===== src/rtl/dds_phase_core.sv =====
// Phase-accumulator DDS: 27-bit tuning/offset registers, quarter-wave cosine ROM, 4-stage output pipeline.
// Optional SINE output is compiled in when DDS_SINE_OUT_EN is defined.
module dds_phase_core #(
  parameter int ACC_W  = 27,
  parameter int OUT_W  = 10,
  parameter int ROM_AW = 8
) (
  input  logic             CLK_30p72MHz,
  input  logic             RST_N,
  input  logic             CE,
  input  logic             WE,
  input  logic [4:0]       A,
  input  logic [ACC_W-1:0] DATA,
  output logic [OUT_W-1:0] COSINE,
`ifdef DDS_SINE_OUT_EN
  output logic [OUT_W-1:0] SINE,
`endif
  output logic             RDY
);

  localparam int  PH_W      = ROM_AW + 2;
  localparam int  ROM_DEPTH = 1 << ROM_AW;
  localparam int  MAG_W     = OUT_W - 1;
  localparam real HALF_PI   = 1.5707963267948966;

  localparam logic [4:0] ADDR_FTW  = 5'd0;
  localparam logic [4:0] ADDR_POFF = 5'd1;
  localparam logic [4:0] ADDR_CTRL = 5'd2;

  // Half-sample offset keeps every entry strictly inside (0, full scale], so -2^(OUT_W-1) never occurs.
  function automatic logic [ROM_DEPTH*MAG_W-1:0] build_rom();
    logic [ROM_DEPTH*MAG_W-1:0] t;
    real amp;
    real ang;
    t   = '0;
    amp = real'((1 << MAG_W) - 1);
    for (int i = 0; i < ROM_DEPTH; i++) begin
      ang = HALF_PI * (real'(i) + 0.5) / real'(ROM_DEPTH);
      t[i*MAG_W +: MAG_W] = MAG_W'($rtoi(amp * $cos(ang) + 0.5));
    end
    return t;
  endfunction

  localparam logic [ROM_DEPTH*MAG_W-1:0] ROM_TABLE = build_rom();

  // NOTE: the ROM is a constant table, so it has no reset; only the registered read data is reset.
  logic [MAG_W-1:0] rom [ROM_DEPTH];
  for (genvar g = 0; g < ROM_DEPTH; g++) begin : g_rom
    assign rom[g] = ROM_TABLE[g*MAG_W +: MAG_W];
  end

  // Odd quadrants walk the quarter wave backwards; quadrants 1 and 2 are negative.
  function automatic logic [ROM_AW-1:0] fold_idx(input logic [1:0] q, input logic [ROM_AW-1:0] idx);
    return q[0] ? ~idx : idx;
  endfunction

  function automatic logic quad_neg(input logic [1:0] q);
    return q[0] ^ q[1];
  endfunction

  // Configuration registers
  logic [ACC_W-1:0] ftw_q, ftw_d;
  logic [ACC_W-1:0] poff_q, poff_d;
  logic             clr;

  // Accumulator and pipeline
  logic [ACC_W-1:0] acc_q, acc_d;
  logic [PH_W-1:0]  ph_q, ph_d;
  logic [MAG_W-1:0] rom_q, rom_d;
  logic             neg_q, neg_d;
  logic [OUT_W-1:0] cos_q, cos_d;
  logic [3:0]       valid_q, valid_d;

  logic [1:0]        quad;
  logic [ROM_AW-1:0] idx;

  assign quad = ph_q[PH_W-1 -: 2];
  assign idx  = ph_q[ROM_AW-1:0];

  // NOTE: every always_comb output is given its hold value first, so no path can infer a latch.
  always_comb begin
    ftw_d  = ftw_q;
    poff_d = poff_q;
    clr    = 1'b0;
    if (WE) begin
      case (A)
        ADDR_FTW:  ftw_d  = DATA;
        ADDR_POFF: poff_d = DATA;
        ADDR_CTRL: clr    = DATA[0];
        default:   ;
      endcase
    end
  end

  always_comb begin
    acc_d   = acc_q;
    valid_d = valid_q;
    ph_d    = ph_q;
    rom_d   = rom_q;
    neg_d   = neg_q;
    cos_d   = cos_q;
    if (CE) begin
      acc_d   = acc_q + ftw_q;
      valid_d = {valid_q[2:0], 1'b1};
      ph_d    = PH_W'((acc_q + poff_q) >> (ACC_W - PH_W));
      rom_d   = rom[fold_idx(quad, idx)];
      neg_d   = quad_neg(quad);
      cos_d   = neg_q ? -{1'b0, rom_q} : {1'b0, rom_q};
    end
    // Clear overrides both the stall and the increment; data stages keep flowing.
    if (clr) begin
      acc_d   = '0;
      valid_d = '0;
    end
  end

`ifdef DDS_SINE_OUT_EN
  logic [1:0]       quad_s;
  logic [MAG_W-1:0] rom_s_q, rom_s_d;
  logic             neg_s_q, neg_s_d;
  logic [OUT_W-1:0] sin_q, sin_d;

  // sin(theta) = cos(theta - pi/2): same index, quadrant shifted back by one.
  assign quad_s = quad - 2'd1;

  always_comb begin
    rom_s_d = rom_s_q;
    neg_s_d = neg_s_q;
    sin_d   = sin_q;
    if (CE) begin
      rom_s_d = rom[fold_idx(quad_s, idx)];
      neg_s_d = quad_neg(quad_s);
      sin_d   = neg_s_q ? -{1'b0, rom_s_q} : {1'b0, rom_s_q};
    end
  end

  always_ff @(posedge CLK_30p72MHz) begin
    if (!RST_N) begin
      rom_s_q <= '0;
      neg_s_q <= 1'b0;
      sin_q   <= '0;
    end else begin
      rom_s_q <= rom_s_d;
      neg_s_q <= neg_s_d;
      sin_q   <= sin_d;
    end
  end

  assign SINE = sin_q;
`endif

  // NOTE: state registers use non-blocking assignments so all of them update from pre-edge values.
  always_ff @(posedge CLK_30p72MHz) begin
    if (!RST_N) begin
      ftw_q   <= '0;
      poff_q  <= '0;
      acc_q   <= '0;
      ph_q    <= '0;
      rom_q   <= '0;
      neg_q   <= 1'b0;
      cos_q   <= '0;
      valid_q <= '0;
    end else begin
      ftw_q   <= ftw_d;
      poff_q  <= poff_d;
      acc_q   <= acc_d;
      ph_q    <= ph_d;
      rom_q   <= rom_d;
      neg_q   <= neg_d;
      cos_q   <= cos_d;
      valid_q <= valid_d;
    end
  end

  assign COSINE = cos_q;
  assign RDY    = valid_q[3];

endmodule


===== config.mk =====
export PLATFORM = ihp-sg13g2
export DESIGN_NAME = dds_phase_core
export DESIGN_NICKNAME = d
export VERILOG_FILES = /design/src/rtl/dds_phase_core.sv
export SDC_FILE = /design/constraint.sdc
export NUM_CORES = 1
export LEC_CHECK = 0
export BUFFER_PORTS_ARGS = -buffer_cell sg13g2_buf_2
export CORE_MARGIN = 18
export CORE_UTILIZATION = 33
export CTS_BUF_LIST = sg13g2_buf_16
export CTS_CLUSTER_DIAMETER = 60
export DETAILED_ROUTE_END_ITERATION = 16
export PLACE_DENSITY = 0.55
export SLEW_MARGIN = 30
export SYNTH_ARGS = -nofsm -noshare
export SYNTH_HDL_FRONTEND = slang
export SYNTH_SLANG_ARGS = --single-unit

===== constraint.sdc =====
create_clock -name CLK_30p72MHz -period 1.9 [get_ports CLK_30p72MHz]
set_input_delay 0.285 -clock CLK_30p72MHz [delete_from_list [all_inputs] [get_ports CLK_30p72MHz]]
set_output_delay 0.285 -clock CLK_30p72MHz [all_outputs]
set_load 0.005 [all_outputs]

==> results.py, run 1 <==
metrics = {
    "die": {
        "initial_utilization_pct": 33.5,
        "pin_count": 47,
        "fp.dieArea_um2": 74700,
        "tapCellCount": 0,
        "fp.dieH_um": 273,
        "die_w_um": 273,
        "rows": 62,
        "coreArea_um2": 55500,
    },
    "critical_path": {
        "crit_chain": "and2_2, a221oi_1, a221oi_1, or2_2, buf_2, a21oi_2, o21ai_1, buf_2, a22oi_1, buf_1, nor4_2, nor3_2, o21ai_1, xor2_1, a21oi_1, nand2b_1",
        "crit_cells": 16,
        "required_ns": 2.07,
        "end_kind": "flip-flop",
        "start_kind": "flip-flop",
        "rr_worst_depth": 16,
        "crit_path_max_fanout": 3,
        "worstSetupPathType": "flip-flop to flip-flop",
        "crit_family": "compound AO/OA/AOI/OAI gates",
        "max_stage_delay_ns": 0.23,
        "crit_arrival_ns": 2.24,
        "crit_buf_inv": 3,
        "cp_slowest_cell": "a221oi_1",
    },
    "place": {
        "placement.io_buffers": 46,
        "post-place-ws_ns": -0.200,
        "hpwl_um": 37600,
        "gp_congestion": 0.530,
    },
    "timing": {
        "slew_viol_final": 0,
        "drv_fanout": 1,
        "skew_ns": 0.0217,
        "period_share_pct": 109,
        "fin_ws_ns": -0.166,
        "whs_ns": 0.175,
        "finalSetupViolations": 14,
        "finalCriticalPeriod_ns": 2.07,
        "fmax_ghz": 0.484,
        "relSlewSlack_pct": 86.1,
        "worstMarginPinSlew_ns": 0.348,
        "rsz0062_at_grt": "yes",
        "hold_violations": 0,
    },
    "synthesis": {
        "ys_types": 38,
        "synth-xor-area-share_pct": 7.19,
        "synth_simple_gate_area_share_pct": 27.0,
        "synth_warnings": 1,
        "syn_area_um2": 18600,
        "synth.avg_cell_area_um2": 12.6,
        "ys_ff_latch": 115,
        "synth-compound-area-share_pct": 23.1,
        "synth_mux_area_share_pct": 4.65,
        "synth_comb_area_leader": "simple AND/OR/NAND/NOR gates",
        "synthCells": 1474,
        "ys_seq_area_share_pct": 30.3,
    },
    "pwr": {
        "power_frac_clock_pct": 55.8,
        "sequentialPowerShare_pct": 37.8,
        "p_per_area_nw_per_um2": 366,
        "power.total_uw": 8920,
        "leakage_uw": 2.06,
        "p_switching_uw": 1600,
        "switching_share_pct": 17.9,
        "p_comb_share_pct": 6.3,
        "vdd_drop_max_v": 0.00706,
        "p_int_uw": 7320,
    },
    "hold_path": {
        "hold_path_depth": 3,
        "hp-class": "input port to flip-flop",
    },
    "route": {
        "wl_per_cell_um": 24.7,
        "routed-via-count": 11634,
        "totalWireLength_um": 48200,
        "firstDrtPassIters": 6,
        "drc": 0,
        "detail-route-antenna-nets": 0,
        "drt_iter0_markers": 693,
        "vias_per_cell": 5.97,
    },
    "grt": {
        "grt_max_degree": 17,
        "grt_usage_pct": 8.44,
        "grt-ovfl-total": 0,
        "antenna_found_initial": 0,
        "grt_pass1_wl_um": 75400,
        "grt_pass1_vias": 11620,
    },
    "clock_tree": {
        "cts.sinks": 115,
        "root_buffer": "buf_16",
        "ctsHoldBuffers": 0,
        "clockBufferDepth": 3,
        "ctsHtreeMaxLevel": 5,
        "clkTransAtPathRegs_ns": 0.02,
        "clk_latency_ns": 0.29,
        "cts_buffers": 49,
        "cts_tree": "done",
    },
    "job": {
        "drv_cap": 0,
    },
    "layout": {
        "nets": 1974,
        "utilization_pct": 43.9,
        "final_common_cell": "buf_1",
        "nFillCells": 3533,
        "area_growth_pct": 31.2,
        "drive_gt1_share_pct": 12.5,
        "multi_input_area_um2": 11700,
        "n_antenna_cell": 0,
        "final_cell_mix": "buf_1 (318), nor2_1 (182), o21ai_1 (167)",
        "seq_area_um2": 5650,
    },
    "run_status": {
        "outcome": "finished with violations",
        "failed_checks": "max-fanout violations, negative setup slack",
    },
}
-- registers in the layout, indices dropped and copies added, names as in the netlist --
name     flops
poff_q      27
rom_q        9
ph_q        10
ftw_q       27
neg_q        1
COSINE      10
acc_q       27
valid_q      4
-- area by class of cell --
cell class,instances,area share (%)
sequential,115,23.2
timing repair buffer,453,15.2
clock buffer,49,9.12
inverter,30,0.730
tie,115,3.43
multi-input combinational,1174,48.1
clock inverter,13,0.290
-- worst min-delay path, stage by stage --
cell and delay (ns):
buf_2 0.06, nand2_1 0.03, a21oi_1 0.05
-- cells in the mapped netlist --
master      n  area (um^2)
dfrbpq_1  115         5630
nor2_2      1         10.9
nand4_1     8         87.1
nor4_1     14          152
inv_4       1         10.9
mux4_1      6          229
nand3b_1    8          102
or2_2       3         32.7
tiehi       1         7.26
a221oi_1   34          494
nor2_1    189         1370
or3_1       9          114
nand3_1    34          308
a21o_1     22          279
nand2b_1   44          399
or4_1       1         14.5
a21o_2      1         14.5
or2_1      14          127
o21ai_1   167         1520
xnor2_1    61          885
inv_1      29          158
nand2_1   171         1240
a22oi_1    54          586
and2_2      1         10.9
buf_1     137          994
xor2_1     31          450
mux2_1     35          635
nor3_1     34          308
buf_8       7          165
and3_1      1         12.7
nor2b_1    28          254
and2_1     48          435
buf_2       7         63.5
a21oi_1   151         1370
buf_4       3         43.5
a21oi_2     2         29.0
nand2_2     1         10.9
or4_2       1         16.3
-- logic make-up after synthesis --
kind of cell,after synthesis
AOI/OAI and AO/OA,431
xor gates and xnor gates,92
buffers and inverters,184
DFF,115
muxes,41
other,1
and+or+nand+nor,610
-- worst paths after layout --
| path | slack [ns] | start | end |
|---|---|---|---|
| worst max register to register | -0.17 | ftw_q[0] | acc_q[26] |
| worst min-delay path | 0.18 | DATA[2] | ftw_q[2] |
| worst max-delay path | -0.17 | ftw_q[0] | acc_q[26] |
| worst min register to register | 0.30 | valid_q[3] | valid_q[3] |
-- per-stage QoR --
| step | std cells | setup TNS [ns] | cell area, um^2 |
|---|---|---|---|
| floorplan | 1588 | -0.0699 | 19400 |
| global placement | 1851 | -1.45 | 21500 |
| detailed placement | 1852 | -2.09 | 21500 |
| CTS | 1946 | -1.48 | 24200 |
| global route | 1949 | -5.81 | 24400 |
| finish | 1949 | -1.57 | 24400 |
-- timing repair --
item | 4_1_cts | 5_1_grt
pin swaps | 56 | 45
resized for setup | 34 | 41
setup buffers | 39 | 12
setup endpoints to repair | 18 | 34
-- routing by layer --
metal	wire length, um	GRT usage, %	share of wire [%]
Metal5	8	0	0.017
Metal4	2890	0.465	6.0
Metal3	20800	13.4	43
Metal2	24500	20.6	51
-- power groups by stage --
stage	clock [uW]	sequential [uW]	combinational, uW
finish	4980	3380	565
global route	5160	3380	629
CTS	5020	3370	558
global placement	0	3390	551
detailed placement	0	3400	553
floorplan	0	3380	358
Power figures use the tool's default switching activity.
==> inputs of run 2 (changes only) <==
- CTS_BUF_LIST: sg13g2_buf_16 -> sg13g2_buf_4 sg13g2_buf_8 sg13g2_buf_16
- GPL_TIMING_DRIVEN: not set -> 1
- PLACE_DENSITY: 0.55 -> 0.53
- clock period: 1.9 -> 2.61 ns (I/O delays scaled with it)
==> results.py, run 2 (synthesized netlist as in run 1, its figures left out) <==
metrics = {
    "run_status": {
        "outcome": "finished with violations",
        "failed_checks": "max-fanout violations",
    },
    "die": {
        "die_w_um": 273,
        "coreArea_um2": 55500,
        "rows": 62,
        "fp.dieArea_um2": 74700,
        "tapCellCount": 0,
        "pin_count": 47,
        "initial_utilization_pct": 33.5,
        "fp.dieH_um": 273,
    },
    "timing": {
        "tns_ns": 0,
        "rsz0062_at_grt": "no",
        "slew_viol_final": 0,
        "whs_ns": 0.202,
        "finalSetupViolations": 0,
        "fin_ws_ns": 0.373,
        "skew_ns": 0.0173,
        "worstMarginPinSlew_ns": 0.469,
        "finalCriticalPeriod_ns": 2.24,
        "relSlewSlack_pct": 81.3,
        "hold_violations": 0,
        "period_share_pct": 85.7,
        "drv_fanout": 1,
        "fmax_ghz": 0.447,
    },
    "layout": {
        "nets": 1739,
        "final_area_um2": 21400,
        "utilization_pct": 38.6,
        "drive_gt1_share_pct": 6.77,
        "reg.largest.list": "acc_q (27), ftw_q (27), poff_q (27)",
        "final_cell_mix": "nor2_1 (189), nand2_1 (171), o21ai_1 (167)",
        "area_growth_pct": 15.2,
        "n_antenna_cell": 0,
        "nFillCells": 3694,
        "final_common_cell": "nor2_1",
    },
    "critical_path": {
        "crit_cells": 13,
        "cp_slowest_cell": "o21ai_1",
        "end_kind": "flip-flop",
        "max_stage_delay_ns": 0.26,
        "r2r_end": "acc_q[16]",
        "r2r_setup_slack_ns": 0.37,
        "crit_path_start": "acc_q[1]",
        "worstSetupPathType": "flip-flop to flip-flop",
        "required_ns": 2.85,
        "cp-endpoint": "acc_q[16]",
        "crit_path_max_fanout": 5,
        "r2r_start": "acc_q[1]",
        "crit_chain": "or2_1, a221oi_1, a221oi_1, o21ai_1, a21oi_2, nor3_1, o21ai_1, a21o_1, a21o_2, a221oi_1, o21ai_1, a21o_1, a21oi_2",
        "crit_arrival_ns": 2.47,
        "start_kind": "flip-flop",
        "rr_worst_depth": 13,
        "crit_buf_inv": 0,
        "crit_family": "compound AO/OA/AOI/OAI gates",
    },
    "clock_tree": {
        "clk_latency_ns": 0.37,
        "cts_tree": "done",
        "clkTransAtPathRegs_ns": 0.02,
        "root_buffer": "buf_8",
        "cts_buffers": 49,
        "cts_resized": 0,
        "post-cts-setup-buffers": 0,
        "clockBufferDepth": 3,
        "cts.sinks": 115,
        "ctsHoldBuffers": 0,
        "ctsHtreeMaxLevel": 5,
    },
    "grt": {
        "grt-ovfl-total": 0,
        "grt_usage_pct": 8.08,
        "grt_pass1_wl_um": 71500,
        "grt_pass1_vias": 10667,
        "antenna_found_initial": 0,
        "grt_max_degree": 17,
    },
    "place": {
        "hpwl_um": 36400,
        "placed_cell_area_um2": 19800,
        "placement.io_buffers": 46,
        "post-place-ws_ns": 0.397,
        "gp_congestion": 0.496,
    },
    "route": {
        "vias_per_cell": 6.31,
        "wl_per_cell_um": 26.9,
        "detail-route-antenna-nets": 0,
        "drc": 0,
        "firstDrtPassIters": 4,
        "routed-via-count": 10820,
        "totalWireLength_um": 46000,
        "drt_iter0_markers": 715,
    },
    "pwr": {
        "p_per_area_nw_per_um2": 253,
        "leakage_uw": 2.19,
        "vdd_drop_max_v": 0.00406,
    },
    "job": {
        "drv_cap": 0,
    },
    "hold_path": {
        "hp-class": "input port to flip-flop",
    },
}
==> run 2: cell count changes in the layout (fill, tap and decap cells not counted), sizes merged <==
| cell | previous run | this run |
|---|---|---|
| buf | 502 | 267 |
==> run 2: metrics by stage <==
stage                     cells  total power, uW
after detailed placement   1652             2850
after global placement     1652             2850
after global routing       1714             5580
after floorplan            1588             2720
final                      1714             5410
after CTS                  1714             5440
==> run 2: how the worst min path moves through the flow <==
stage	start	end	slack, ns	cells past startpoint
final	DATA[24]	ftw_q[24]	0.20	3
after global routing	DATA[17]	ftw_q[17]	0.17	3
after CTS	DATA[3]	ftw_q[3]	0.17	3
after detailed placement	valid_q[0]	valid_q[0]	0.30	2
after global placement	valid_q[0]	valid_q[0]	0.29	2
after floorplan	valid_q[0]	valid_q[0]	0.27	2
==> run 2: cell type report <==
type | instances | area, um^2 | area share [%]
inverters | 30 | 169 | 0.789
tie cells | 115 | 835 | 3.90
clock buffers | 49 | 1500 | 7.03
repair buffers | 218 | 1680 | 7.87
clock inverters | 13 | 70.8 | 0.331
flip-flops and latches | 115 | 5630 | 26.3
multi-input cells | 1174 | 11500 | 53.7
==> run 2: where the power goes <==
group	internal (uW)	switching (uW)
Sequential	2430	22.6
Combinational	146	239
Clock	1830	740
==> run 2: metal layers <==
layer	track usage, %	wire (um)
Metal4	0.0172	2080
Metal2	19.8	23300
Metal3	13.2	20700
Metal5	0	0
==> run 2: worst register-to-register path: stages, from the launching register on <==
cell and delay, ns:
dfrbpq_1 0.20, or2_1 0.13, a221oi_1 0.17, a221oi_1 0.19, o21ai_1 0.26, a21oi_2 0.13, nor3_1 0.11, o21ai_1 0.11
a21o_1 0.16, a21o_2 0.15, a221oi_1 0.19, o21ai_1 0.11, a21o_1 0.14, a21oi_2 0.06
==> inputs of run 3 (changes only) <==
- clock period: 2.61 -> 2.6 ns (I/O delays scaled with it)
==> results.py, run 3 (synthesized netlist as in run 1, its figures left out) <==
metrics = {
    "clock_tree": {
        "cts_resized": 0,
        "ctsHtreeMaxLevel": 5,
        "cts_buffers": 49,
        "clockBufferDepth": 3,
        "post-cts-setup-buffers": 0,
        "ctsHoldBuffers": 0,
        "clkTransAtPathRegs_ns": 0.03,
        "clk_latency_ns": 0.37,
        "cts_tree": "done",
        "root_buffer": "buf_8",
        "cts.sinks": 115,
    },
    "critical_path": {
        "r2r_start": "ftw_q[1]",
        "cp_common_cell": "a221oi_1",
        "crit_chain": "or2_1, a221oi_1, a221oi_1, o21ai_1, a21oi_2, nor3_1, o21ai_1, a21o_1, a21o_2, a221oi_1, or4_2, nand3_1, a21oi_2",
        "crit_path_max_fanout": 4,
        "crit_buf_inv": 0,
        "max_stage_delay_ns": 0.26,
        "end_kind": "flip-flop",
        "crit_family": "compound AO/OA/AOI/OAI gates",
        "required_ns": 2.84,
        "worstSetupPathType": "flip-flop to flip-flop",
        "crit_arrival_ns": 2.52,
        "crit_path_start": "ftw_q[1]",
        "cp_slowest_cell": "o21ai_1",
        "start_kind": "flip-flop",
    },
    "route": {
        "firstDrtPassIters": 5,
        "drt_iter0_markers": 740,
        "drc": 0,
        "vias_per_cell": 6.29,
        "totalWireLength_um": 46100,
        "wl_per_cell_um": 26.9,
        "wl_metal4_um": 2440,
        "routed-via-count": 10785,
        "detail-route-antenna-nets": 0,
        "top_layer": "Metal5",
        "metal2_length_um": 22800,
        "metal3WireLength_um": 20800,
    },
    "pwr": {
        "vdd_drop_max_v": 0.00488,
        "power_frac_clock_pct": 47.6,
        "p_per_area_nw_per_um2": 254,
        "switching_share_pct": 18.7,
        "p_int_uw": 4420,
        "leakage_uw": 2.20,
        "p_switching_uw": 1020,
        "sequentialPowerShare_pct": 45.3,
        "p_comb_share_pct": 7.2,
    },
    "timing": {
        "finalCriticalPeriod_ns": 2.28,
        "worstMarginPinSlew_ns": 0.461,
        "relSlewSlack_pct": 81.6,
        "whs_ns": 0.199,
        "tns_ns": 0,
        "period_share_pct": 87.6,
        "fin_ws_ns": 0.322,
        "drv_fanout": 1,
        "slew_viol_final": 0,
        "rsz0062_at_grt": "no",
        "skew_ns": 0.0134,
        "hold_violations": 0,
        "finalSetupViolations": 0,
        "fmax_ghz": 0.439,
    },
    "die": {
        "tapCellCount": 0,
        "rows": 62,
        "initial_utilization_pct": 33.5,
        "fp.dieArea_um2": 74700,
        "die_w_um": 273,
        "pin_count": 47,
        "coreArea_um2": 55500,
        "fp.dieH_um": 273,
    },
    "grt": {
        "antenna_found_initial": 0,
        "grt_max_degree": 17,
        "grt_usage_pct": 8.13,
        "grt_pass1_wl_um": 71500,
        "grt-ovfl-total": 0,
        "grt_pass1_vias": 10673,
    },
    "layout": {
        "nFillCells": 3669,
        "final_cell_mix": "nor2_1 (189), nand2_1 (171), o21ai_1 (167)",
        "reg.largest.list": "acc_q (27), ftw_q (27), poff_q (27)",
        "drive_gt1_share_pct": 6.88,
        "n_antenna_cell": 0,
        "utilization_pct": 38.6,
        "final_common_cell": "nor2_1",
        "area_growth_pct": 15.3,
        "nets": 1739,
    },
    "job": {
        "drv_cap": 0,
    },
    "place": {
        "placement.io_buffers": 46,
        "post-place-ws_ns": 0.344,
        "gp_congestion": 0.524,
        "hpwl_um": 36000,
    },
    "run_status": {
        "outcome": "finished with violations",
        "failed_checks": "max-fanout violations",
    },
    "hold_path": {
        "min-delay-start": "DATA[2]",
        "hp-class": "input port to flip-flop",
    },
}
[run 3: cell count changes in the layout (fill, tap and decap cells not counted)]
| cell | delta |
|---|---|
| buf_1 | -2 |
| buf_2 | +1 |
| buf_8 | +1 |
[run 3: path summary, 6_finish.rpt]
check | endpoint | slack (ns) | cells past startpoint
worst min register to register | valid_q[0] | 0.30 | 2
worst min-delay path | ftw_q[2] | 0.20 | 3
worst max register to register | acc_q[16] | 0.32 | 13
worst max-delay path | acc_q[16] | 0.32 | 13
[run 3: per-layer routing]
layer / track usage, % / vias up
Metal1: - / 5491
Metal3: 13.3 / 357
Metal4: 0.138 / 7
Metal5: 0 / -
Metal2: 19.7 / 4930
[run 3: layout make-up]
class | count | area, um^2 | area share (%)
clock buffer | 49 | 1500 | 7.02
tie | 115 | 835 | 3.90
sequential | 115 | 5630 | 26.3
timing repair buffer | 218 | 1700 | 7.95
inverter | 30 | 169 | 0.788
multi-input combinational | 1174 | 11500 | 53.7
clock inverter | 13 | 70.8 | 0.330
[run 3: metrics by stage]
step	power, uW	cells	cell area [um^2]
2_1_floorplan	2730	1588	19400
3_3_place_gp	2870	1652	19800
3_5_place_dp	2870	1652	19800
4_1_cts	5480	1714	21400
5_1_grt	5640	1714	21400
6_report	5440	1714	21400
[run 3: worst register-to-register path: stages (launching register included)]
cell,delay [ns]
dfrbpq_1,0.20
or2_1,0.13
a221oi_1,0.18
a221oi_1,0.20
o21ai_1,0.26
a21oi_2,0.13
nor3_1,0.11
o21ai_1,0.11
a21o_1,0.15
a21o_2,0.15
a221oi_1,0.21
or4_2,0.16
nand3_1,0.09
a21oi_2,0.08
[run 3: power by group through the flow]
stage                     registers (uW)  logic (uW)  clock network, uW
after floorplan                     2470         262                  0
after global placement              2480         384                  0
after detailed placement            2480         385                  0
after CTS                           2460         386               2630
after global routing                2470         435               2740
final                               2460         389               2590
